### config.mk
export PLATFORM = ihp-sg13g2
export DESIGN_NAME = multicycle_sequencer
export DESIGN_NICKNAME = d
export VERILOG_FILES = /design/src/rtl/multicycle_sequencer.sv
export SDC_FILE = /design/constraint.sdc
export NUM_CORES = 1
export LEC_CHECK = 0
export BUFFER_PORTS_ARGS = -buffer_cell sg13g2_buf_4
export CORE_AREA = 18 18 81 84
export DETAILED_ROUTE_END_ITERATION = 7
export DIE_AREA = 0 0 99 102
export GPL_TIMING_DRIVEN = 0
export PLACE_DENSITY = 0.73
export SLEW_MARGIN = 20
export SYNTH_ARGS = -nofsm -noshare
export SYNTH_HDL_FRONTEND = slang
export SYNTH_SLANG_ARGS = --single-unit
### constraint.sdc
create_clock -name clk -period 1.8 [get_ports clk]
set_input_delay 0.18 -clock clk [delete_from_list [all_inputs] [get_ports clk]]
set_output_delay 0.18 -clock clk [all_outputs]
set_load 0.01 [all_outputs]
### src/rtl/multicycle_sequencer.sv
`default_nettype none
// ============================================================================
// Module   : multicycle_sequencer
// Purpose  : Control sequencer for a multicycle RV32I-style datapath. It walks
//            FETCH -> DECODE -> EXEC -> [MEM] -> [WB], issues the memory,
//            register-file and PC strobes, and traps on illegal opcodes,
//            illegal branch funct3 codes, or a memory acknowledge timeout.
// Ports    : clk, rst_n           - clock, asynchronous active-low reset
//            op, funct3           - instruction fields (stable DECODE..WB)
//            imem_ack, dmem_ack   - memory acknowledges
//            br_taken             - ALU branch-compare result
//            imem_req, ir_we      - fetch request / IR load strobe
//            dmem_req, dmem_we    - data request / store qualifier
//            rf_we, pc_we, pc_sel - register-file and PC update controls
//            trap, state          - trap flag / current state code
// Revision : 1.0 - initial release
// ============================================================================
module multicycle_sequencer #(
    parameter int unsigned TIMEOUT = 15
) (
    input  logic       clk,
    input  logic       rst_n,
    input  logic [6:0] op,
    input  logic [2:0] funct3,
    input  logic       imem_ack,
    input  logic       dmem_ack,
    input  logic       br_taken,
    output logic       imem_req,
    output logic       ir_we,
    output logic       dmem_req,
    output logic       dmem_we,
    output logic       rf_we,
    output logic       pc_we,
    output logic [1:0] pc_sel,
    output logic       trap,
    output logic [2:0] state
);

    localparam logic [2:0] c_FETCH  = 3'd0;
    localparam logic [2:0] c_DECODE = 3'd1;
    localparam logic [2:0] c_EXEC   = 3'd2;
    localparam logic [2:0] c_MEM    = 3'd3;
    localparam logic [2:0] c_WB     = 3'd4;
    localparam logic [2:0] c_TRAP   = 3'd7;

    localparam logic [6:0] c_OP_LOAD   = 7'b0000011;
    localparam logic [6:0] c_OP_STORE  = 7'b0100011;
    localparam logic [6:0] c_OP_ALUI   = 7'b0010011;
    localparam logic [6:0] c_OP_ALU    = 7'b0110011;
    localparam logic [6:0] c_OP_JAL    = 7'b1101111;
    localparam logic [6:0] c_OP_JALR   = 7'b1100111;
    localparam logic [6:0] c_OP_BRANCH = 7'b1100011;

    localparam logic [1:0] c_PC_PLUS4 = 2'b00;
    localparam logic [1:0] c_PC_REL   = 2'b01;
    localparam logic [1:0] c_PC_REG   = 2'b10;

    localparam logic [7:0] c_TIMEOUT = 8'(TIMEOUT);

    logic [2:0] r_state;
    logic [2:0] w_next_state;
    logic [7:0] r_wait_cnt;
    logic [7:0] w_wait_cnt_next;

    logic w_is_load, w_is_store, w_is_alu, w_is_jump, w_is_branch;
    logic w_legal, w_br_illegal;

    logic       w_imem_req, w_ir_we, w_dmem_req, w_dmem_we;
    logic       w_rf_we, w_pc_we, w_trap;
    logic [1:0] w_pc_sel;

    assign w_is_load    = (op == c_OP_LOAD);
    assign w_is_store   = (op == c_OP_STORE);
    assign w_is_alu     = (op == c_OP_ALUI) || (op == c_OP_ALU);
    assign w_is_jump    = (op == c_OP_JAL) || (op == c_OP_JALR);
    assign w_is_branch  = (op == c_OP_BRANCH);
    assign w_legal      = w_is_load || w_is_store || w_is_alu || w_is_jump || w_is_branch;
    assign w_br_illegal = (funct3 == 3'b010) || (funct3 == 3'b011);

    // Next-state and strobe decode. Strobes depend on the current state and,
    // where the protocol requires a same-cycle response, on ack/br_taken.
    always_comb begin
        w_next_state = r_state;
        w_imem_req   = 1'b0;
        w_ir_we      = 1'b0;
        w_dmem_req   = 1'b0;
        w_dmem_we    = 1'b0;
        w_rf_we      = 1'b0;
        w_pc_we      = 1'b0;
        w_pc_sel     = c_PC_PLUS4;
        w_trap       = 1'b0;

        case (r_state)
            c_FETCH: begin
                w_imem_req = 1'b1;
                w_ir_we    = imem_ack;
                // An ack in the timeout cycle still completes the fetch.
                if (imem_ack)
                    w_next_state = c_DECODE;
                else if (r_wait_cnt == c_TIMEOUT)
                    w_next_state = c_TRAP;
            end

            c_DECODE: begin
                w_next_state = w_legal ? c_EXEC : c_TRAP;
            end

            c_EXEC: begin
                if (w_is_load || w_is_store) begin
                    w_next_state = c_MEM;
                end else if (w_is_alu || w_is_jump) begin
                    w_next_state = c_WB;
                end else if (w_is_branch && !w_br_illegal) begin
                    w_pc_we      = 1'b1;
                    w_pc_sel     = br_taken ? c_PC_REL : c_PC_PLUS4;
                    w_next_state = c_FETCH;
                end else begin
                    w_next_state = c_TRAP;
                end
            end

            c_MEM: begin
                w_dmem_req = 1'b1;
                w_dmem_we  = w_is_store;
                if (dmem_ack) begin
                    if (w_is_store) begin
                        w_pc_we      = 1'b1;
                        w_next_state = c_FETCH;
                    end else begin
                        w_next_state = c_WB;
                    end
                end else if (r_wait_cnt == c_TIMEOUT) begin
                    w_next_state = c_TRAP;
                end
            end

            c_WB: begin
                w_rf_we      = 1'b1;
                w_pc_we      = 1'b1;
                w_next_state = c_FETCH;
                if (op == c_OP_JAL)
                    w_pc_sel = c_PC_REL;
                else if (op == c_OP_JALR)
                    w_pc_sel = c_PC_REG;
            end

            c_TRAP: begin
                w_trap = 1'b1;
            end

            // Unused codes 5 and 6 fall into TRAP on the next edge.
            default: begin
                w_next_state = c_TRAP;
            end
        endcase
    end

    // Wait counter restarts on every state change and only counts cycles spent
    // waiting for an acknowledge in FETCH or MEM.
    always_comb begin
        w_wait_cnt_next = r_wait_cnt;
        if (w_next_state != r_state)
            w_wait_cnt_next = 8'd0;
        else if (((r_state == c_FETCH) && !imem_ack) || ((r_state == c_MEM) && !dmem_ack))
            w_wait_cnt_next = r_wait_cnt + 8'd1;
    end

    always_ff @(posedge clk or negedge rst_n) begin
        if (!rst_n) begin
            r_state    <= c_FETCH;
            r_wait_cnt <= 8'd0;
        end else begin
            r_state    <= w_next_state;
            r_wait_cnt <= w_wait_cnt_next;
        end
    end

    // Reset holds state at FETCH, but FETCH alone would raise imem_req; the
    // outputs are therefore qualified by rst_n so every strobe is low while
    // reset is applied and drops the instant it is asserted.
    assign imem_req = rst_n & w_imem_req;
    assign ir_we    = rst_n & w_ir_we;
    assign dmem_req = rst_n & w_dmem_req;
    assign dmem_we  = rst_n & w_dmem_we;
    assign rf_we    = rst_n & w_rf_we;
    assign pc_we    = rst_n & w_pc_we;
    assign pc_sel   = rst_n ? w_pc_sel : c_PC_PLUS4;
    assign trap     = rst_n & w_trap;
    assign state    = r_state;

endmodule
`default_nettype wire

# [Word level (Yosys, flattened, before mapping)]
# Index checks and enable logic that the tools add are counted.
[op_classes] addsub=1 eq_ne=16 muxes=31 n_bitwise=7 n_reduce_logical=17
[op_table] op="$mux W3" count=8
[op_table] op="$eq A7 B7 Y1 const B" count=3
[op_table] op="$pmux W3 S6" count=1
[op_table] op="$mux W8" count=2
[op_table] op="$mux W1" count=15
[op_table] op="$eq A7 B6 Y1 const B" count=2
[op_table] op="$eq A3 B2 Y1 const B" count=4
[op_table] op="$logic_or A1 B1 Y1" count=9
[op_table] op="$add A8 B1 Y8 const B" count=1
[op_table] op="$eq A8 B4 Y1 const B" count=1
[op_table] op="$and A1 B1 Y1" count=7
[op_table] op="$eq A7 B2 Y1 const B" count=1
[op_table] op="$eq A7 B5 Y1 const B" count=1
[op_table] op="$eq A3 B3 Y1 const B" count=2
[op_table] op="$mux W2" count=3
[op_table] op="$pmux W2 S2" count=1
[op_table] op="$eq A3 B1 Y1 const B" count=1
[op_table] op="$logic_and A1 B1 Y1" count=3
[op_table] op="$logic_not A1 Y1" count=3
[op_table] op="$logic_not A3 Y1" count=1
[op_table] op="$ne A3 B3 Y1" count=1
[op_table] op="$pmux W1 S3" count=1
[op_table] op="$reduce_bool A2 Y1" count=1
[totals] register_bits=11 input_bits=15 output_inout_bits=12

# [Depth between registers and ports, before layout]
# Gate-level depths: netlist of the first run.
[depth] depth_word=10 depth_mapped=7

# [Least setup slack after synthesis of the first run]
# No wires, ideal clock.
[synth_timing] path_type="flip-flop to flip-flop" startpoint="register r_state[1], in the netlist state[1]" endpoint="register r_wait_cnt[6]" arrival_ns=1.015 required_time_ns=1.659 path_slack_ns=0.644 stages_incl_launch_ff=8 path_buffers=1 period_less_slack_ns=1.156 path_cell_list="dfrbpq_1 -> buf_1 -> nand3_1 -> and4_1 -> nand3_1 -> xor2_1 -> or2_1 -> nor4_1"
[synth_between] elab_chain_cells=5 elab_cells_between_ends=16 cone_classes="6 x eq/ne; 5 x mux; 5 x reduce/logical"
[synth_rtl] item="start: declaration" line_no="60" text="logic [2:0] r_state;"
[synth_rtl] item="start signal: assignment" line_no="170" text="r_state <= c_FETCH;"
[synth_rtl] item="start signal: assignment" line_no="173" text="r_state <= w_next_state;"
[synth_rtl] item="$mux W3" line_no="100, 132"
[synth_rtl] item="$mux W3 (on tied branches)" line_no="125, 98"
[synth_rtl] item="$pmux W3 S6" line_no="93" text="case (r_state)"
[synth_rtl] item="$ne A3 B3 Y1" line_no="162" text="if (w_next_state != r_state)"
[synth_rtl] item="$mux W8 or $reduce_bool A2 Y1 (tied branches)"
[synth_rtl] item="end signal: assignment" line_no="174" text="r_wait_cnt <= w_wait_cnt_next;"
[synth_rtl] item="end: declaration" line_no="62" text="logic [7:0] r_wait_cnt;"
# Several ways; a longest one is shown, not always the timed one.
# A chain may end at the register's enable or synchronous reset.

# [Worst setup path in the final report of the first run]
[layout_timing] startpoint="register r_state[0], in the netlist state[0]" endpoint="register r_wait_cnt[0]"
# Same word-level chain as after synthesis.

==> results of run 1 <==
[cells by family (layout without fill, tap and decap cells)]
kind of cell | count (synthesis) | count (layout) | share of synthesized area, %
and+or+nand+nor | 73 | 73 | 42.6
AOI/OAI and AO/OA | 19 | 19 | 12.2
DFF | 11 | 11 | 32.8
buffers and inverters | 10 | 44 | 4.97
xor gates and xnor gates | 7 | 7 | 6.18
muxes | 1 | 1 | 1.21
[cells in the mapped netlist, drive strengths merged]
library cell  instances  area share [%]
nand2                14             6.2
dfrbpq               11              33
nor4                  9             6.0
o21ai                 9             5.0
nor2                  8             3.8
nor3                  7             4.3
and3                  6             4.6
inv                   6             2.0
nand3                 6             3.3
a21oi                 5             3.4
nand2b                5             2.8
nor2b                 5             3.0
xnor2                 5             4.4
and2                  4             2.2
buf                   4             3.0
nand3b                3             2.3
nand4                 3             2.0
a221oi                2             1.8
a22oi                 2             1.3
xor2                  2             1.8
a21o                  1            0.77
and4                  1            0.88
mux2                  1             1.2
or2                   1            0.55
or3                   1            0.77
[power by group]
group	internal [W]	switching, W
registers	0.000319	0.000000301
clock network	0.0000350	0.0000523
logic	0.0000217	0.0000186
[metal layers]
layer	share of wire (%)	routed length (µm)	vias to the layer above
Metal2	52	1910	459
Metal4	1.6	58	0
Metal1	-	-	508
Metal3	46	1700	11
Metal5	0	0	-
[worst paths after layout]
kind / startpoint / to / slack [ns]
max: state[0] / r_wait_cnt[0] / 0.32
min: rst_n / state[1] / 0.18
max reg2reg: state[0] / r_wait_cnt[0] / 0.32
min reg2reg: r_wait_cnt[7] / r_wait_cnt[7] / 0.37
max in group asynchronous: rst_n / r_wait_cnt[3] / 1.12
min in group clk: imem_ack / state[1] / 0.31
[through the flow]
stage | std cells | power (W) | instance area [µm²]
6_report | 155 | 0.000447 | 2080
2_1_floorplan | 121 | 0.000338 | 1640
4_1_cts | 155 | 0.000448 | 2080
3_3_place_gp | 146 | 0.000363 | 2010
5_1_grt | 155 | 0.000459 | 2080
3_5_place_dp | 151 | 0.000365 | 2040
[flip-flops by register name, summed over array words and instances, names as in the netlist]
name	flops
r_wait_cnt	8
state	3
[final cells by class]
type                       count  area [µm²]
sequential                    11         539
timing repair buffer          30         399
multi-input combinational    100        1020
inverter                       6        32.7
buffer                         4        49.0
clock inverter                 1        5.44
fill                         243        1930
clock buffer                   3        27.2
[worst max-delay path, cell delays in order, from the launching register on]
cell and delay [ns]:
dfrbpq_1 0.22, buf_2 0.10, buf_1 0.14, nor2b_1 0.12, o21ai_1 0.09, inv_1 0.05, a221oi_1 0.20, a21oi_2 0.22
nor4_1 0.18
==> impl_metrics.toml, run 1 <==
[critical_path]
cp-start-kind = "flop"
crit_type = "flop to flop"
required_ns = 1.82
crit_arrival_ns = 1.50
r2r_cells = 8
setup.worst_path.end_class = "flop"
worstPathMaxFanout = 8

[drt]
avgViaCountPerCell = 6.31
drc = 0
vias = 978
routedWlPerCell_um = 23.7
drt_iter0_drc = 91
drt_wl_total_um = 3670
drtPass1Iterations = 4
ant_nets = 0

[layout]
final_cell_mix = "buf_4 (25), nand2_1 (14), dfrbpq_1 (11), o21ai_1 (9), nor4_1 (9)"
n_antenna_cell = 0
final_common_cell = "buf_4"
syn_to_final_growth_pct = 26.3
finish.utilization_pct = 51.8
nets = 171
drive_above_1_share_pct = 23.9

[synth]
synth_cell_types = 31
yosysWarningCount = 1
ys_ff_latch = 11
synthesis.area_um2 = 1640
synth.avg_cell_area_um2 = 13.6
synth_cells = 121
synth_nets = 136
ys_seq_area_share_pct = 32.8

[global_route]
first_global_vias = 982
use_metal3_pct = 8.29
overflow = 0
use_metal2_pct = 13.0
metal4_usage_pct = 0
antenna_found_initial = 0
grt_pass1_wl_um = 5920
grt_max_degree = 9
grt_usage_pct = 5.20
top_usage_layer = "Metal2"

[clocking]
clockBufferDepth = 2
cts_tree = "built"
clk_latency_ns = 0.17
cts_setup_buffers = 0
htreeDepth = 1
postCtsResizedCells = 0
cts-hold-fix-buffers = 0
root_buffer = "buf_2"
numCtsBuffers = 3
cts_sinks = 11
clkTransAtPathRegs_ns = 0.07

[placed_design]
port_buffers = 25
place_ws_ns = 0.376
hpwl_um = 2990
gp_congestion = 0.565

[sta]
tightest_slew_ns = 0.299
rsz0062_at_grt = "false"
post-route-min-period_ns = 1.48
whs_ns = 0.183
fin_crit_sh_pct = 82.1
fin_ws_ns = 0.322
slew_viol_final = 0
drv_fanout = 0
fin_setup_tns_ns = 0
slew_headroom_pct = 88.1
fin_worst_skew_ns = 0.00265
fmax_mhz = 677
hold_viol = 0
setup_viol = 0

[power_and_ir_drop]
cellLeakagePower_nw = 131
power_density_nw_per_um2 = 215
ir_worst_vdd_mv = 0.703

[die]
ios = 27
n_tap_cell = 0
die_w_um = 99
die-area_um2 = 10100
rows = 17
core_area_um2 = 4010
start_util_pct = 41.0
die_h_um = 102

[worst_hold_path]
hp-class = "input port to asynchronous set/reset pin"

[job]
drv_cap = 0

[status]
status = "complete, no violations"
Note: power is estimated with default switching activity, not from simulation.
==> run 2, diff against run 1 <==
--- a/config.mk
+++ b/config.mk
@@ -10,7 +10,7 @@
 export DETAILED_ROUTE_END_ITERATION = 7
 export DIE_AREA = 0 0 99 102
 export GPL_TIMING_DRIVEN = 0
-export PLACE_DENSITY = 0.73
+export PLACE_DENSITY = 0.76
 export SLEW_MARGIN = 20
 export SYNTH_ARGS = -nofsm -noshare
 export SYNTH_HDL_FRONTEND = slang
==> constraint.sdc (replaced) <==
create_clock -name clk -period 1.2 [get_ports clk]
set_input_delay 0.12 -clock clk [delete_from_list [all_inputs] [get_ports clk]]
set_output_delay 0.12 -clock clk [all_outputs]
set_load 0.01 [all_outputs]
==> run 2 against run 1 <==
  * Clock skew rose by 0.00096 ns
  * Critical endpoint is now r_wait_cnt[2]
  * Highest routed layer unchanged
  * Final area rose by 19%
  * The run now ends with negative setup slack unresolved
  * First-iteration DRC count rose by 110%
  * Cell count rose by 17%
==> impl_metrics.toml, run 2 (synthesis results as in run 1) <==
[critical_path]
cp.depth = 9
reg2reg_slack_ns = -0.12
path_buf_inv = 3
crit_family = "compound AO/OA/AOI/OAI gates"
cp-start-kind = "flop"
r2r_cells = 9
cpMostUsedCell = "nor2_2"
slowest_delay_ns = 0.30
setup.worst_path.end_class = "flop"
crit_arrival_ns = 1.35
required_ns = 1.23
cp_slowest_cell = "a221oi_1"
r2r-end = "r_wait_cnt[2]"
worstPathMaxFanout = 8
crit_chain = "buf_1 -> buf_2 -> nor2_2 -> nand2_2 -> nor2_2 -> a221oi_1 -> a21oi_2 -> buf_8 -> nor4_2"
r2r-start = "state[0]"
crit_type = "flop to flop"

[layout]
drive_above_1_share_pct = 34.3
nets = 197
final_common_cell = "buf_4"
n_antenna_cell = 0
top_register = "r_wait_cnt"
final_cell_mix = "buf_4 (27), buf_1 (24), nand2_1 (13), o21ai_1 (9), dfrbpq_1 (9)"
finish.utilization_pct = 61.5
stdcell_count = 181
syn_to_final_growth_pct = 50.0
n_fill_cell = 213
largest_register_ffs = 8

[global_route]
grt_max_degree = 9
grt_usage_pct = 5.60
first_global_vias = 1025
antenna_found_initial = 0
overflow = 0
grt_pass1_wl_um = 6310

[sta]
post-route-min-period_ns = 1.32
fin_setup_tns_ns = -0.765
setup_viol = 9
tightest_slew_ns = 0.333
slew_viol_final = 0
rsz0062_at_grt = "true"
hold_viol = 0
drv_fanout = 0
fin_ws_ns = -0.121
fin_worst_skew_ns = 0.00361
whs_ns = 0.133
fmax_mhz = 757
fin_crit_sh_pct = 110
slew_headroom_pct = 86.7

[drt]
vias = 1139
routedWlPerCell_um = 22.9
drt_iter0_drc = 194
drc = 0
ant_nets = 0
drt_wl_total_um = 4140
avgViaCountPerCell = 6.29
drtPass1Iterations = 4

[die]
n_tap_cell = 0
core_area_um2 = 4010
start_util_pct = 41.0
die-area_um2 = 10100
die_w_um = 99
ios = 27
rows = 17
die_h_um = 102

[clocking]
cts_tree = "built"
clk_latency_ns = 0.16
clockBufferDepth = 2
numCtsBuffers = 3
clkTransAtPathRegs_ns = 0.06
cts-hold-fix-buffers = 0
htreeDepth = 1
root_buffer = "buf_2"
cts_sinks = 11

[power_and_ir_drop]
cellLeakagePower_nw = 114
power_density_nw_per_um2 = 270
ir_worst_vdd_mv = 1.25
p_sw_share_pct = 15.2
power_switching_w = 0.000101
p_clk_share_pct = 18.8
power_frac_comb_pct = 9.2
power_frac_seq_pct = 72.0
p_int_w = 0.000565

[placed_design]
port_buffers = 25
gp_congestion = 0.554
dp.cells = 151
hpwl_um = 2850
place_ws_ns = -0.227

[status]
status = "finished with violations"
violations = "negative setup slack"

[worst_hold_path]
hp-class = "input port to asynchronous set/reset pin"

[job]
drv_cap = 0
[run 2: cell count changes in the layout (fill, tap and decap cells not counted), sizes merged]
cell  delta
buf     +26
[run 2: power by group through the flow]
stage | registers (W) | clock network, W | logic [W]
floorplan | 0.000488 | 0 | 0.0000187
global placement | 0.000488 | 0 | 0.0000569
detailed placement | 0.000488 | 0 | 0.0000587
CTS | 0.000479 | 0.000128 | 0.0000603
global route | 0.000478 | 0.000147 | 0.0000667
finish | 0.000479 | 0.000125 | 0.0000613
[run 2: what timing repair did]
item,4_1_cts,5_1_grt
resized for setup,22,11
pin swaps,12,13
hold endpoints to repair,0,0
setup endpoints to repair,13,15
setup buffers,14,15
[run 2: layer usage]
metal | vias up | GRT usage [%] | routed length (µm)
Metal5 | - | 0 | 0
Metal4 | 0 | 0 | 171
Metal3 | 45 | 8.55 | 1760
Metal2 | 531 | 14.4 | 2210
Metal1 | 563 | - | -
[run 2: area by class of cell]
class / instances / area [µm²] / area share (%)
clock buffers: 3 / 27.2 / 1.10
plain buffers: 4 / 65.3 / 2.65
flip-flops and latches: 11 / 543 / 22.0
multi-input cells: 100 / 1140 / 46.1
clock inverters: 1 / 5.44 / 0.221
inverters: 6 / 32.7 / 1.32
repair buffers: 56 / 655 / 26.6
[run 2: through the flow]
step	instance area [µm²]	power, W
final	2470	0.000666
after global routing	2470	0.000691
after CTS	2360	0.000667
after detailed placement	2040	0.000546
after global placement	2010	0.000544
after floorplan	1640	0.000506
[run 2: worst reg2reg max path: stages (launching register included)]
cell      delay [ns]
dfrbpq_2        0.23
buf_1           0.09
buf_2           0.07
nor2_2          0.03
nand2_2         0.04
nor2_2          0.03
a221oi_1        0.30
a21oi_2         0.14
buf_8           0.12
nor4_2          0.13
[run 2: how the worst max path moves through the flow]
stage,slack (ns),startpoint,endpoint
5_1_grt,-0.17,state[0],r_wait_cnt[2]
6_report,-0.12,state[0],r_wait_cnt[2]
3_3_place_gp,-0.13,op[6],r_wait_cnt[0]
3_5_place_dp,-0.23,state[0],r_wait_cnt[0]
2_1_floorplan,0.04,state[1],r_wait_cnt[6]
4_1_cts,-0.04,state[0],r_wait_cnt[0]
